File: src/rtl/alu_ctl_pkg.sv
// Shared types and constants for the ALU control sequencer.
// The command encodings match what the datapath ALU expects on alu_ctl.
package alu_ctl_pkg;

    localparam int unsigned CTL_ENUM_W = 3;

    typedef enum logic [CTL_ENUM_W-1:0] {
        CTL_AND = 3'b000,
        CTL_OR  = 3'b001,
        CTL_ADD = 3'b010,
        CTL_ROL = 3'b100,
        CTL_ROR = 3'b101,
        CTL_SUB = 3'b110
    } alu_ctl_e;

    localparam logic [5:0] FUNCT_ADD = 6'b100000;
    localparam logic [5:0] FUNCT_ROL = 6'b100001;
    localparam logic [5:0] FUNCT_SUB = 6'b100010;
    localparam logic [5:0] FUNCT_ROR = 6'b100011;
    localparam logic [5:0] FUNCT_AND = 6'b100100;
    localparam logic [5:0] FUNCT_OR  = 6'b100101;

    typedef enum logic {
        IDLE,
        BEAT
    } seq_state_e;

    function automatic logic is_rotate_ctl(input alu_ctl_e c);
        return (c == CTL_ROL) || (c == CTL_ROR);
    endfunction

endpackage

File: src/rtl/alu_ctl_decode.sv
// Combinational decode of alu_op/funct into an ALU command.
// legal is low only for R-type requests carrying an undefined funct.
module alu_ctl_decode
    import alu_ctl_pkg::*;
#(
    parameter int unsigned ALU_OP_W = 2,
    parameter int unsigned FUNCT_W  = 6
) (
    input  logic [ALU_OP_W-1:0] alu_op,
    input  logic [FUNCT_W-1:0]  funct,
    output alu_ctl_e            ctl,
    output logic                is_rotate,
    output logic                legal
);

    always_comb begin
        ctl   = CTL_ADD;
        legal = 1'b1;
        if (!alu_op[ALU_OP_W-1]) begin
            ctl = alu_op[0] ? CTL_SUB : CTL_ADD;
        end else begin
            case (funct)
                FUNCT_W'(FUNCT_ADD): ctl = CTL_ADD;
                FUNCT_W'(FUNCT_ROL): ctl = CTL_ROL;
                FUNCT_W'(FUNCT_SUB): ctl = CTL_SUB;
                FUNCT_W'(FUNCT_ROR): ctl = CTL_ROR;
                FUNCT_W'(FUNCT_AND): ctl = CTL_AND;
                FUNCT_W'(FUNCT_OR):  ctl = CTL_OR;
                default: begin
                    ctl   = CTL_ADD;
                    legal = 1'b0;
                end
            endcase
        end
        is_rotate = legal && is_rotate_ctl(ctl);
    end

endmodule

File: src/rtl/alu_ctl_sequencer.sv
// Handshaked ALU control sequencer: registers decoded commands and expands
// multi-bit rotates into a stream of 1-bit rotate beats.
module alu_ctl_sequencer
    import alu_ctl_pkg::*;
#(
    parameter int unsigned ALU_OP_W = 2,
    parameter int unsigned FUNCT_W  = 6,
    parameter int unsigned CTL_W    = 3,
    parameter int unsigned SHAMT_W  = 5
) (
    input  logic                clk,
    input  logic                rst_n,
    input  logic                in_valid,
    output logic                in_ready,
    input  logic [ALU_OP_W-1:0] alu_op,
    input  logic [FUNCT_W-1:0]  funct,
    input  logic [SHAMT_W-1:0]  shamt,
    output logic                ctl_valid,
    input  logic                ctl_ready,
    output logic [CTL_W-1:0]    alu_ctl,
    output logic                ctl_last,
    output logic                illegal
);

    seq_state_e         state_q, state_d;
    logic [CTL_W-1:0]   alu_ctl_q, alu_ctl_d;
    logic               ctl_last_q, ctl_last_d;
    logic               illegal_q, illegal_d;
    logic [SHAMT_W-1:0] remaining_q, remaining_d;

    alu_ctl_e           dec_ctl;
    logic               dec_is_rotate;
    logic               dec_legal;
    logic [SHAMT_W-1:0] req_beats;
    logic               accept;
    logic               handshake;

    alu_ctl_decode #(
        .ALU_OP_W (ALU_OP_W),
        .FUNCT_W  (FUNCT_W)
    ) u_decode (
        .alu_op    (alu_op),
        .funct     (funct),
        .ctl       (dec_ctl),
        .is_rotate (dec_is_rotate),
        .legal     (dec_legal)
    );

    // A zero rotate amount still issues one beat.
    assign req_beats = (dec_is_rotate && (shamt != '0)) ? shamt : SHAMT_W'(1);
    assign accept    = in_valid && in_ready;
    assign handshake = ctl_valid && ctl_ready;

    always_ff @(posedge clk or negedge rst_n) begin
        if (!rst_n) begin
            state_q     <= IDLE;
            alu_ctl_q   <= '0;
            ctl_last_q  <= 1'b0;
            illegal_q   <= 1'b0;
            remaining_q <= '0;
        end else begin
            state_q     <= state_d;
            alu_ctl_q   <= alu_ctl_d;
            ctl_last_q  <= ctl_last_d;
            illegal_q   <= illegal_d;
            remaining_q <= remaining_d;
        end
    end

    always_comb begin
        state_d = state_q;
        case (state_q)
            IDLE: if (accept && dec_legal) state_d = BEAT;
            BEAT: if (handshake && ctl_last_q) state_d = (accept && dec_legal) ? BEAT : IDLE;
            default: state_d = IDLE;
        endcase
    end

    always_comb begin
        ctl_valid = (state_q == BEAT);
        in_ready  = !ctl_valid || (ctl_ready && ctl_last_q);
        alu_ctl   = alu_ctl_q;
        ctl_last  = ctl_last_q;
        illegal   = illegal_q;
    end

    // Acceptance while busy can only coincide with the final-beat handshake,
    // so a new legal request simply overwrites the beat registers.
    always_comb begin
        alu_ctl_d   = alu_ctl_q;
        ctl_last_d  = ctl_last_q;
        remaining_d = remaining_q;
        illegal_d   = accept && !dec_legal;
        if (accept && dec_legal) begin
            alu_ctl_d   = CTL_W'(dec_ctl);
            remaining_d = req_beats;
            ctl_last_d  = (req_beats == SHAMT_W'(1));
        end else if (handshake) begin
            if (ctl_last_q) begin
                ctl_last_d  = 1'b0;
                remaining_d = '0;
            end else begin
                remaining_d = remaining_q - SHAMT_W'(1);
                ctl_last_d  = (remaining_q == SHAMT_W'(2));
            end
        end
    end

endmodule

File: config.mk
export PLATFORM = asap7
export DESIGN_NAME = alu_ctl_sequencer
export DESIGN_NICKNAME = d
export VERILOG_FILES = /design/src/rtl/alu_ctl_pkg.sv /design/src/rtl/alu_ctl_decode.sv /design/src/rtl/alu_ctl_sequencer.sv
export SDC_FILE = /design/constraint.sdc
export NUM_CORES = 1
export LEC_CHECK = 0
export BUFFER_PORTS_ARGS = -buffer_cell BUFx3_ASAP7_75t_R
export CAP_MARGIN = 20
export CORE_UTILIZATION = 45
export CORNER = TC
export DETAILED_ROUTE_END_ITERATION = 12
export GPL_ROUTABILITY_DRIVEN = 1
export MAX_ROUTING_LAYER = M5
export PLACE_DENSITY = 0.71
export SLEW_MARGIN = 5
export SYNTH_ARGS = -nofsm -noshare
export SYNTH_HDL_FRONTEND = slang
export SYNTH_SLANG_ARGS = --single-unit
File: constraint.sdc
# times in ps, capacitances in fF
create_clock -name clk -period 250 [get_ports clk]
set_input_delay 12.5 -clock clk [delete_from_list [all_inputs] [get_ports clk]]
set_output_delay 12.5 -clock clk [all_outputs]
set_load 0.5 [all_outputs]
### Word level (Yosys, flattened, before mapping)

Index checks and enable logic that the tools add are counted.

| word-level totals | value |
|---|---|
| bits in registers | 11 |
| output and inout bits | 7 |
| word-level logic and storage cells | 47 |

| operators by class | value |
|---|---|
| add/sub/neg operators | 1 |
| equal/unequal tests | 10 |
| muxes and demuxes | 15 |
| bitwise logic cells | 1 |
| reductions and logical operators | 15 |

Operators by type and width:

| cell | number |
|---|---|
| == test 6 bit, second input constant | 6 |
| 2-to-1 mux 5 bit | 4 |
| case mux 3 bit (5 select lines) | 1 |
| logical AND 1 bit | 8 |
| 2-to-1 mux 1 bit | 7 |
| == test 3 bit, second input constant | 2 |
| 2-to-1 mux 3 bit | 2 |
| OR reduction 6 bit | 1 |
| == test 5 x 1 -> 1 bit, second input constant | 1 |
| == test 5 x 2 -> 1 bit, second input constant | 1 |
| nonzero test 5 bit | 1 |
| subtractor 5 x 1 -> 5 bit, second input constant | 1 |
| logical NOT 1 bit | 2 |
| logical OR 1 bit | 2 |
| case mux 1 bit (2 select lines) | 1 |
| nonzero test 2 bit | 1 |
| NOT 1 bit | 1 |

### Longest topological paths before layout

Gate-level depths: netlist of the first run.

| logic depth | value |
|---|---|
| depth after elaboration | 10 |
| gate-level depth with buffers | 7 |

### By module

A second synthesis of the first run with hierarchy kept.

| second synthesis, totals | value |
|---|---|
| cell total of the unflattened synthesis | 85 |
| area, all modules | 11.095 um^2 |

By module, submodules not included:

| module | times used | cells an instance | area each (um^2) | seq. area each (um^2) |
|---|---|---|---|---|
| alu_ctl_sequencer | 1 | 69 | 9.725 | 4.170 |
| alu_ctl_decode | 1 | 16 | 1.371 | 0.000 |

### Least setup slack after synthesis of the first run

No wires, ideal clock.

| timing | value |
|---|---|
| path type | register to register |
| start point | register ctl_last_q, in the netlist ctl_last |
| end point | register ctl_last_q, in the netlist ctl_last |
| library setup time | 22.8 ps |
| arrival | 215.7 ps |
| data required time | 227.2 ps |
| path slack | 11.5 ps |
| cell stages (with the launch flop) | 8 |
| period minus slack after synthesis | 238.5 ps |
| cells stage by stage | DFFASRHQNx1 -> BUFx2 -> INVx2 -> NAND2x1 -> AO221x1 -> BUFx6f -> OA211x2 -> AOI21x1 |

| on the way | value |
|---|---|
| cells in the longest elaborated chain, start to end | 5 |

Ends and longest elaborated chain:

| what | line | RTL |
|---|---|---|
| start, declared | alu_ctl_sequencer.sv:27 | `logic ctl_last_q, ctl_last_d;` |
| start signal, assigned | alu_ctl_sequencer.sv:64 | `ctl_last_q <= ctl_last_d;` |
| logical AND 1 bit | alu_ctl_sequencer.sv:81 | `in_ready = !ctl_valid \|\| (ctl_ready && ctl_last_q);` |
| logical OR 1 bit | alu_ctl_sequencer.sv:81 |  |
| logical AND 1 bit | alu_ctl_sequencer.sv:51 | `assign accept = in_valid && in_ready;` |
| logical AND 1 bit | alu_ctl_sequencer.sv:94 | `if (accept && dec_legal) begin` |
| 2-to-1 mux 1 bit or nonzero test 2 bit (tied branches) | -- |  |

Parallel ways exist; a longest one is shown, timed or not. The select of a mux whose other input is x is not followed.
A chain may end at the register's enable or synchronous reset.

### Worst setup path in the final report of the first run

| timing | value |
|---|---|
| start point | register ctl_last_q, in the netlist ctl_last |
| end point | register alu_ctl_q[2], in the netlist alu_ctl[2] |

| on the way | value |
|---|---|
| cells in the longest elaborated chain, start to end | 4 |

Ends and longest elaborated chain:

| what | line | RTL |
|---|---|---|
| logical AND 1 bit | alu_ctl_sequencer.sv:81 |  |
| logical OR 1 bit | alu_ctl_sequencer.sv:81 |  |
| logical AND 1 bit | alu_ctl_sequencer.sv:51 |  |
| logical AND 1 bit | alu_ctl_sequencer.sv:94 |  |
| end signal, assigned | alu_ctl_sequencer.sv:63 | `alu_ctl_q <= alu_ctl_d;` |
| end, declared | alu_ctl_sequencer.sv:26 | `logic [CTL_W-1:0] alu_ctl_q, alu_ctl_d;` |

Every way passes these cells.

==> impl_metrics.env, run 1 <==
export IMPL_syn_avg_cell_area_um2=0.1314
export IMPL_wl_m3_um=104
export IMPL_min_period_ps=228.8
export IMPL_worst_path_buf_inv=2
export IMPL_p_switching_w=0.0001030
export IMPL_worst_slew_pin_slew_ps=88.22
export IMPL_gp_congestion=0.5542
export IMPL_synthTopCellsByArea="DFFASRHQNx1 36%, AND2x2 7.7%, OA211x2 5.1%, NOR2x1 4.6%, INVx1 4.2%"
export IMPL_antenna_cells=0
export IMPL_design_portCount=24
export IMPL_grt_pass1_wl_um=371
export IMPL_critical_path_max_fanout=7
export IMPL_postSynthCellCount=87
export IMPL_slowest_stage="DFFASRHQNx1"
export IMPL_overflow=0
export IMPL_die_height_um=7.040
export IMPL_final_cells=163
export IMPL_start_util_pct=47.35
export IMPL_cts_htree_levels=1
export IMPL_io_buffer_count=23
export IMPL_wl_um=210
export IMPL_hp_class="primary input to register"
export IMPL_path_class="register to register"
export IMPL_grt_max_degree=13
export IMPL_cts_tree="done"
export IMPL_track_usage_pct=7.370
export IMPL_path_cells="INVx2 -> NAND2x1 -> AO221x1 -> BUFx3 -> OR3x1 -> OA21x2"
export IMPL_cts_setup_buffers=0
export IMPL_cpPeakStageDelay_ps=66
export IMPL_antenna_left=0
export IMPL_syn_area_um2=11.43
export IMPL_dp_hpwl_um=176.6
export IMPL_fin_nets=145
export IMPL_ys_ff_latch=11
export IMPL_seq_power_share_pct=32.7
export IMPL_seq_area_frac_synth_pct=36.48
export IMPL_die_width_um=7.040
export IMPL_hold_viol=0
export IMPL_swShare_pct=36.46
export IMPL_area_growth_pct=34.82
export IMPL_first_pass_iters=3
export IMPL_drtIter0Drc=28
export IMPL_clk_latency_ps=40
export IMPL_arrival_ps=252
export IMPL_drc=0
export IMPL_power_density_nw_per_um2=18340
export IMPL_clk_path_buf_depth=2
export IMPL_synth_top_area_share_pct=36.48
export IMPL_dp_cells=153
export IMPL_wl_m2_um=82
export IMPL_path_clk_slew_ps=22
export IMPL_required_ps=274
export IMPL_p_int_w=0.0001796
export IMPL_peakVddDrop_v=0.006126
export IMPL_rsz0062_at_grt="no"
export IMPL_routedWlPerCell_um=1.288
export IMPL_dr_total_vias=893
export IMPL_status="complete, no violations"
export IMPL_critical_path_top_delay_family="compound AO/OA/AOI/OAI gates"
export IMPL_setup_violations=0
export IMPL_cts_root_buf="BUFx2"
export IMPL_drv_cap=0
export IMPL_m4_length_um=13
export IMPL_grt_pass1_vias=884
export IMPL_core_area_um2=24.14
export IMPL_hold_slack_ps=3.061
export IMPL_fin_total_pwr_w=0.0002826
export IMPL_ctsResizeCount=0
export IMPL_finalClockSkew_ps=2.225
export IMPL_die_area_um2=49.56
export IMPL_p_leak_nw=11.31
export IMPL_yosys_warnings=1
export IMPL_synth_cell_types=28
export IMPL_maxSlewHeadroom_pct=72.43
export IMPL_synth_top_area_cell="DFFASRHQNx1"
export IMPL_routed_via_density=5.479
export IMPL_maxSlewViolCount=0
export IMPL_combinationalPowerShare_pct=55.3
export IMPL_start_kind="register"
export IMPL_worstSetupEndpointType="register"
export IMPL_utilization_pct=63.83
export IMPL_cts_sinks=11
export IMPL_fp_row_count=18
export IMPL_max_clock_freq_mhz=4370
export IMPL_numCtsBuffers=3
export IMPL_tns_ps=0
export IMPL_power_frac_clock_pct=12.1
export IMPL_drive_above_1_share_pct=50.39
export IMPL_fin_crit_sh_pct=91.54
[worst paths after layout]
kind                            slack (ps)        from    endpoint  cells past startpoint
worst max-delay path                    21    ctl_last  alu_ctl[2]                      6
worst min-delay path                     3    funct[0]  alu_ctl[0]                      3
worst max register to register          21    ctl_last  alu_ctl[2]                      6
worst min register to register          70  alu_ctl[0]  alu_ctl[0]                      2
max in group asynchronous              217       rst_n    ctl_last                      4
min in group asynchronous               14       rst_n  alu_ctl[2]                      4
[cell families after synthesis]
| kind of cell | after synthesis | synth area share (%) |
|---|---|---|
| AO/OA/AOI/OAI | 22 | 22.58 |
| XOR/XNOR | 4 | 5.612 |
| buffers and inverters | 19 | 9.694 |
| flip-flops | 11 | 36.48 |
| other | 1 | 0.3827 |
| AND/OR/NAND/NOR | 30 | 25.26 |
[registers in the layout, indices dropped and copies added (netlist names)]
| name | flops |
|---|---|
| illegal | 1 |
| ctl_last | 1 |
| alu_ctl | 3 |
| remaining_q | 5 |
| ctl_valid | 1 |
[cell usage in the layout, fill, tap and decap left out]
cell | netlist | layout
AND2x2 | 10 | 10
AND3x1 | 1 | 1
AND4x1 | 2 | 2
AND4x2 | 1 | 1
AND5x1 | 1 | 1
AO21x1 | 3 | 3
AO21x2 | 2 | 2
AO221x1 | 1 | 1
AO221x2 | 1 | 1
AO32x1 | 3 | 3
AOI21x1 | 4 | 4
AOI221x1 | 1 | 1
BUFx2 | 5 | 10
BUFx3 | 0 | 26
DFFASRHQNx1 | 11 | 11
INVx1 | 11 | 11
INVx2 | 2 | 2
NAND2x1 | 3 | 3
NAND3x1 | 2 | 2
NOR2x1 | 6 | 6
OA211x2 | 5 | 5
OA21x2 | 2 | 2
OR2x2 | 1 | 1
OR3x1 | 1 | 1
OR4x1 | 2 | 2
TIEHIx1 | 1 | 11
XNOR2x2 | 2 | 2
XOR2x2 | 2 | 2
[final cells by class]
type / count / area, µm²
fillers: 158 / 8.733
flip-flops and latches: 11 / 4.170
well taps: 36 / 1.050
tie cells: 11 / 0.4811
repair buffers: 32 / 2.712
clock buffers: 4 / 0.2916
multi-input cells: 56 / 6.109
inverters: 13 / 0.5978
[synthesized netlist by cell type (all sizes together)]
master	instances
AND5	1
XOR2	2
OA21	2
OR3	1
NAND2	3
INV	13
AND2	10
NAND3	2
AOI21	4
AOI221	1
NOR2	6
AO32	3
OR4	2
AO21	5
XNOR2	2
DFFASRHQN	11
BUF	6
AND3	1
AND4	3
TIEHI	1
AO221	2
OA211	5
OR2	1
[power groups by stage]
stage                     sequential [W]  combinational [W]  clock (W)
after floorplan                0.0000892           0.000125          0
after global placement         0.0000934           0.000153          0
after detailed placement       0.0000938           0.000154          0
after CTS                      0.0000923           0.000157  0.0000340
after global routing           0.0000938           0.000163  0.0000357
final                          0.0000923           0.000156  0.0000341
[tightest hold or removal path, cell delays in order]
cell and delay, ps:
BUFx3 15, AND4x1 14, AO21x1 18
[through the flow]
step	worst slack [ps]	area, µm²
finish	21.15	15.41
global route	14.47	15.41
CTS	21.24	15.41
detailed placement	14.59	14.68
global placement	17.68	14.68
floorplan	11.46	11.87
[metal layers]
metal | global-route usage (%) | part of all wire [%] | vias to the layer above
M1 | - | - | 365
M2 | 12.26 | 39 | 478
M3 | 11.03 | 50 | 37
M4 | 1.836 | 6.2 | 13
M5 | 2.645 | 4.8 | 0
M6 | - | 0 | 0
M7 | - | 0 | -
[repair_timing]
action                                  CTS  global route
hold endpoints to repair                 13             0
hold buffers                              6             0
endpoints found under the setup margin    0             0
(Power assumes the default switching activity.)
==> run 2, diff against run 1 <==
==> constraint.sdc (replaced) <==
# times in ps, capacitances in fF
create_clock -name clk -period 270 [get_ports clk]
set_input_delay 13.5 -clock clk [delete_from_list [all_inputs] [get_ports clk]]
set_output_delay 13.5 -clock clk [all_outputs]
set_load 0.5 [all_outputs]
==> impl_metrics.env, run 2 (synthesis results as in run 1) <==
export IMPL_start_util_pct=47.35
export IMPL_worstSetupEndpointType="register"
export IMPL_peakVddDrop_v=0.005136
export IMPL_fin_nets=143
export IMPL_die_width_um=7.040
export IMPL_rsz0062_at_grt="no"
export IMPL_path_class="register to register"
export IMPL_required_ps=294
export IMPL_critical_path_max_fanout=6
export IMPL_numCtsBuffers=3
export IMPL_fp_row_count=18
export IMPL_max_clock_freq_mhz=4272
export IMPL_top_register="remaining_q"
export IMPL_antenna_left=0
export IMPL_tns_ps=0
export IMPL_dp_hpwl_um=177.4
export IMPL_drc=0
export IMPL_drtIter0Drc=37
export IMPL_antenna_cells=0
export IMPL_p_leak_nw=11.14
export IMPL_cts_tree="done"
export IMPL_arrival_ps=258
export IMPL_overflow=0
export IMPL_final_cell_area_um2=15.25
export IMPL_routedWlPerCell_um=1.335
export IMPL_start_kind="register"
export IMPL_area_growth_pct=33.42
export IMPL_path_clk_slew_ps=22
export IMPL_dr_total_vias=878
export IMPL_r2r_cells=5
export IMPL_gp_congestion=0.5485
export IMPL_routed_via_density=5.453
export IMPL_fillers=151
export IMPL_wl_um=215
export IMPL_grt_pass1_wl_um=378
export IMPL_clk_path_buf_depth=2
export IMPL_grt_max_degree=13
export IMPL_core_area_um2=24.14
export IMPL_finalClockSkew_ps=2.863
export IMPL_reg2reg_setup_slack_ps=36
export IMPL_fin_crit_sh_pct=86.69
export IMPL_setup_violations=0
export IMPL_timing_rr_start="remaining_q[0]"
export IMPL_grt_pass1_vias=937
export IMPL_drive_above_1_share_pct=49.60
export IMPL_maxSlewHeadroom_pct=71.45
export IMPL_status="complete, no violations"
export IMPL_io_buffer_count=23
export IMPL_drv_cap=0
export IMPL_layout_cells_most_common="BUFx3"
export IMPL_maxSlewViolCount=0
export IMPL_cts_setup_buffers=0
export IMPL_cts_sinks=11
export IMPL_worst_slew_pin_slew_ps=91.36
export IMPL_largest_register_ffs=5
export IMPL_die_height_um=7.040
export IMPL_die_area_um2=49.56
export IMPL_min_period_ps=234.1
export IMPL_hold_viol=0
export IMPL_utilization_pct=63.16
export IMPL_cts_htree_levels=1
export IMPL_post_dp_cell_area_um2=14.59
export IMPL_layout_common_cells="25 x BUFx3, 11 x INVx1, 11 x DFFASRHQNx1, 11 x TIEHIx1, 10 x AND2x2"
export IMPL_design_portCount=24
export IMPL_power_density_nw_per_um2=16940
export IMPL_first_pass_iters=3
export IMPL_r2r_end="remaining_q[4]"
export IMPL_hp_class="primary input to async pin"
export IMPL_clk_latency_ps=40
export IMPL_cts_root_buf="BUFx2"
export IMPL_track_usage_pct=7.521
## run 2: critical path, cell delays in order, from the launching register on
cell and delay, ps:
DFFASRHQNx1 85, AND3x1 45, NAND2x1 13, XOR2x2 34, AO32x1 24, AO21x2 17
## run 2: layer usage
metal  vias up  track usage (%)  wire length (µm)
M7           -                -                 0
M6           0                -                 0
M5           0            2.986                11
M4          11            1.503                13
M3          46            12.05               109
M2         460            11.64                81
M1         361                -                 -
## run 2: worst max-delay path by stage
stage | from | end | slack (ps)
2_1_floorplan | ctl_last | ctl_last | 31
3_3_place_gp | funct[1] | alu_ctl[1] | 41
3_5_place_dp | funct[1] | alu_ctl[1] | 39
4_1_cts | remaining_q[0] | remaining_q[4] | 35
5_1_grt | remaining_q[0] | remaining_q[4] | 29
6_report | remaining_q[0] | remaining_q[4] | 36
## run 2: power breakdown
group	switching, W	internal (W)
Clock	0.0000160	0.0000150
Combinational	0.0000577	0.0000803
Sequential	0.0000212	0.0000682
## run 2: timing repair
action | in CTS | in global routing
hold endpoints to repair | 13 | 0
gates resized for setup | 0 | 0
hold buffers | 5 | 0
## run 2: per-stage QoR
step                      hold WS (ps)  power [W]  setup WS, ps  cells
final                          0.03435  0.0002583         35.93    161
after global routing             1.027  0.0002682         29.34    161
after CTS                       0.7320  0.0002591         35.49    161
after detailed placement         12.68  0.0002265         38.85    152
after global placement           12.30  0.0002256         41.31    152
after floorplan                 -7.663  0.0001983         31.46     97
## run 2: area by class of cell
| cell class | instances | area [µm²] | area share, % |
|---|---|---|---|
| clock buffer | 4 | 0.2916 | 1.912 |
| inverter | 13 | 0.5978 | 3.920 |
| multi-input combinational | 56 | 6.109 | 40.06 |
| sequential | 11 | 4.170 | 27.34 |
| tap | 36 | 1.050 | 6.883 |
| tie | 11 | 0.4811 | 3.155 |
| timing repair buffer | 30 | 2.552 | 16.73 |
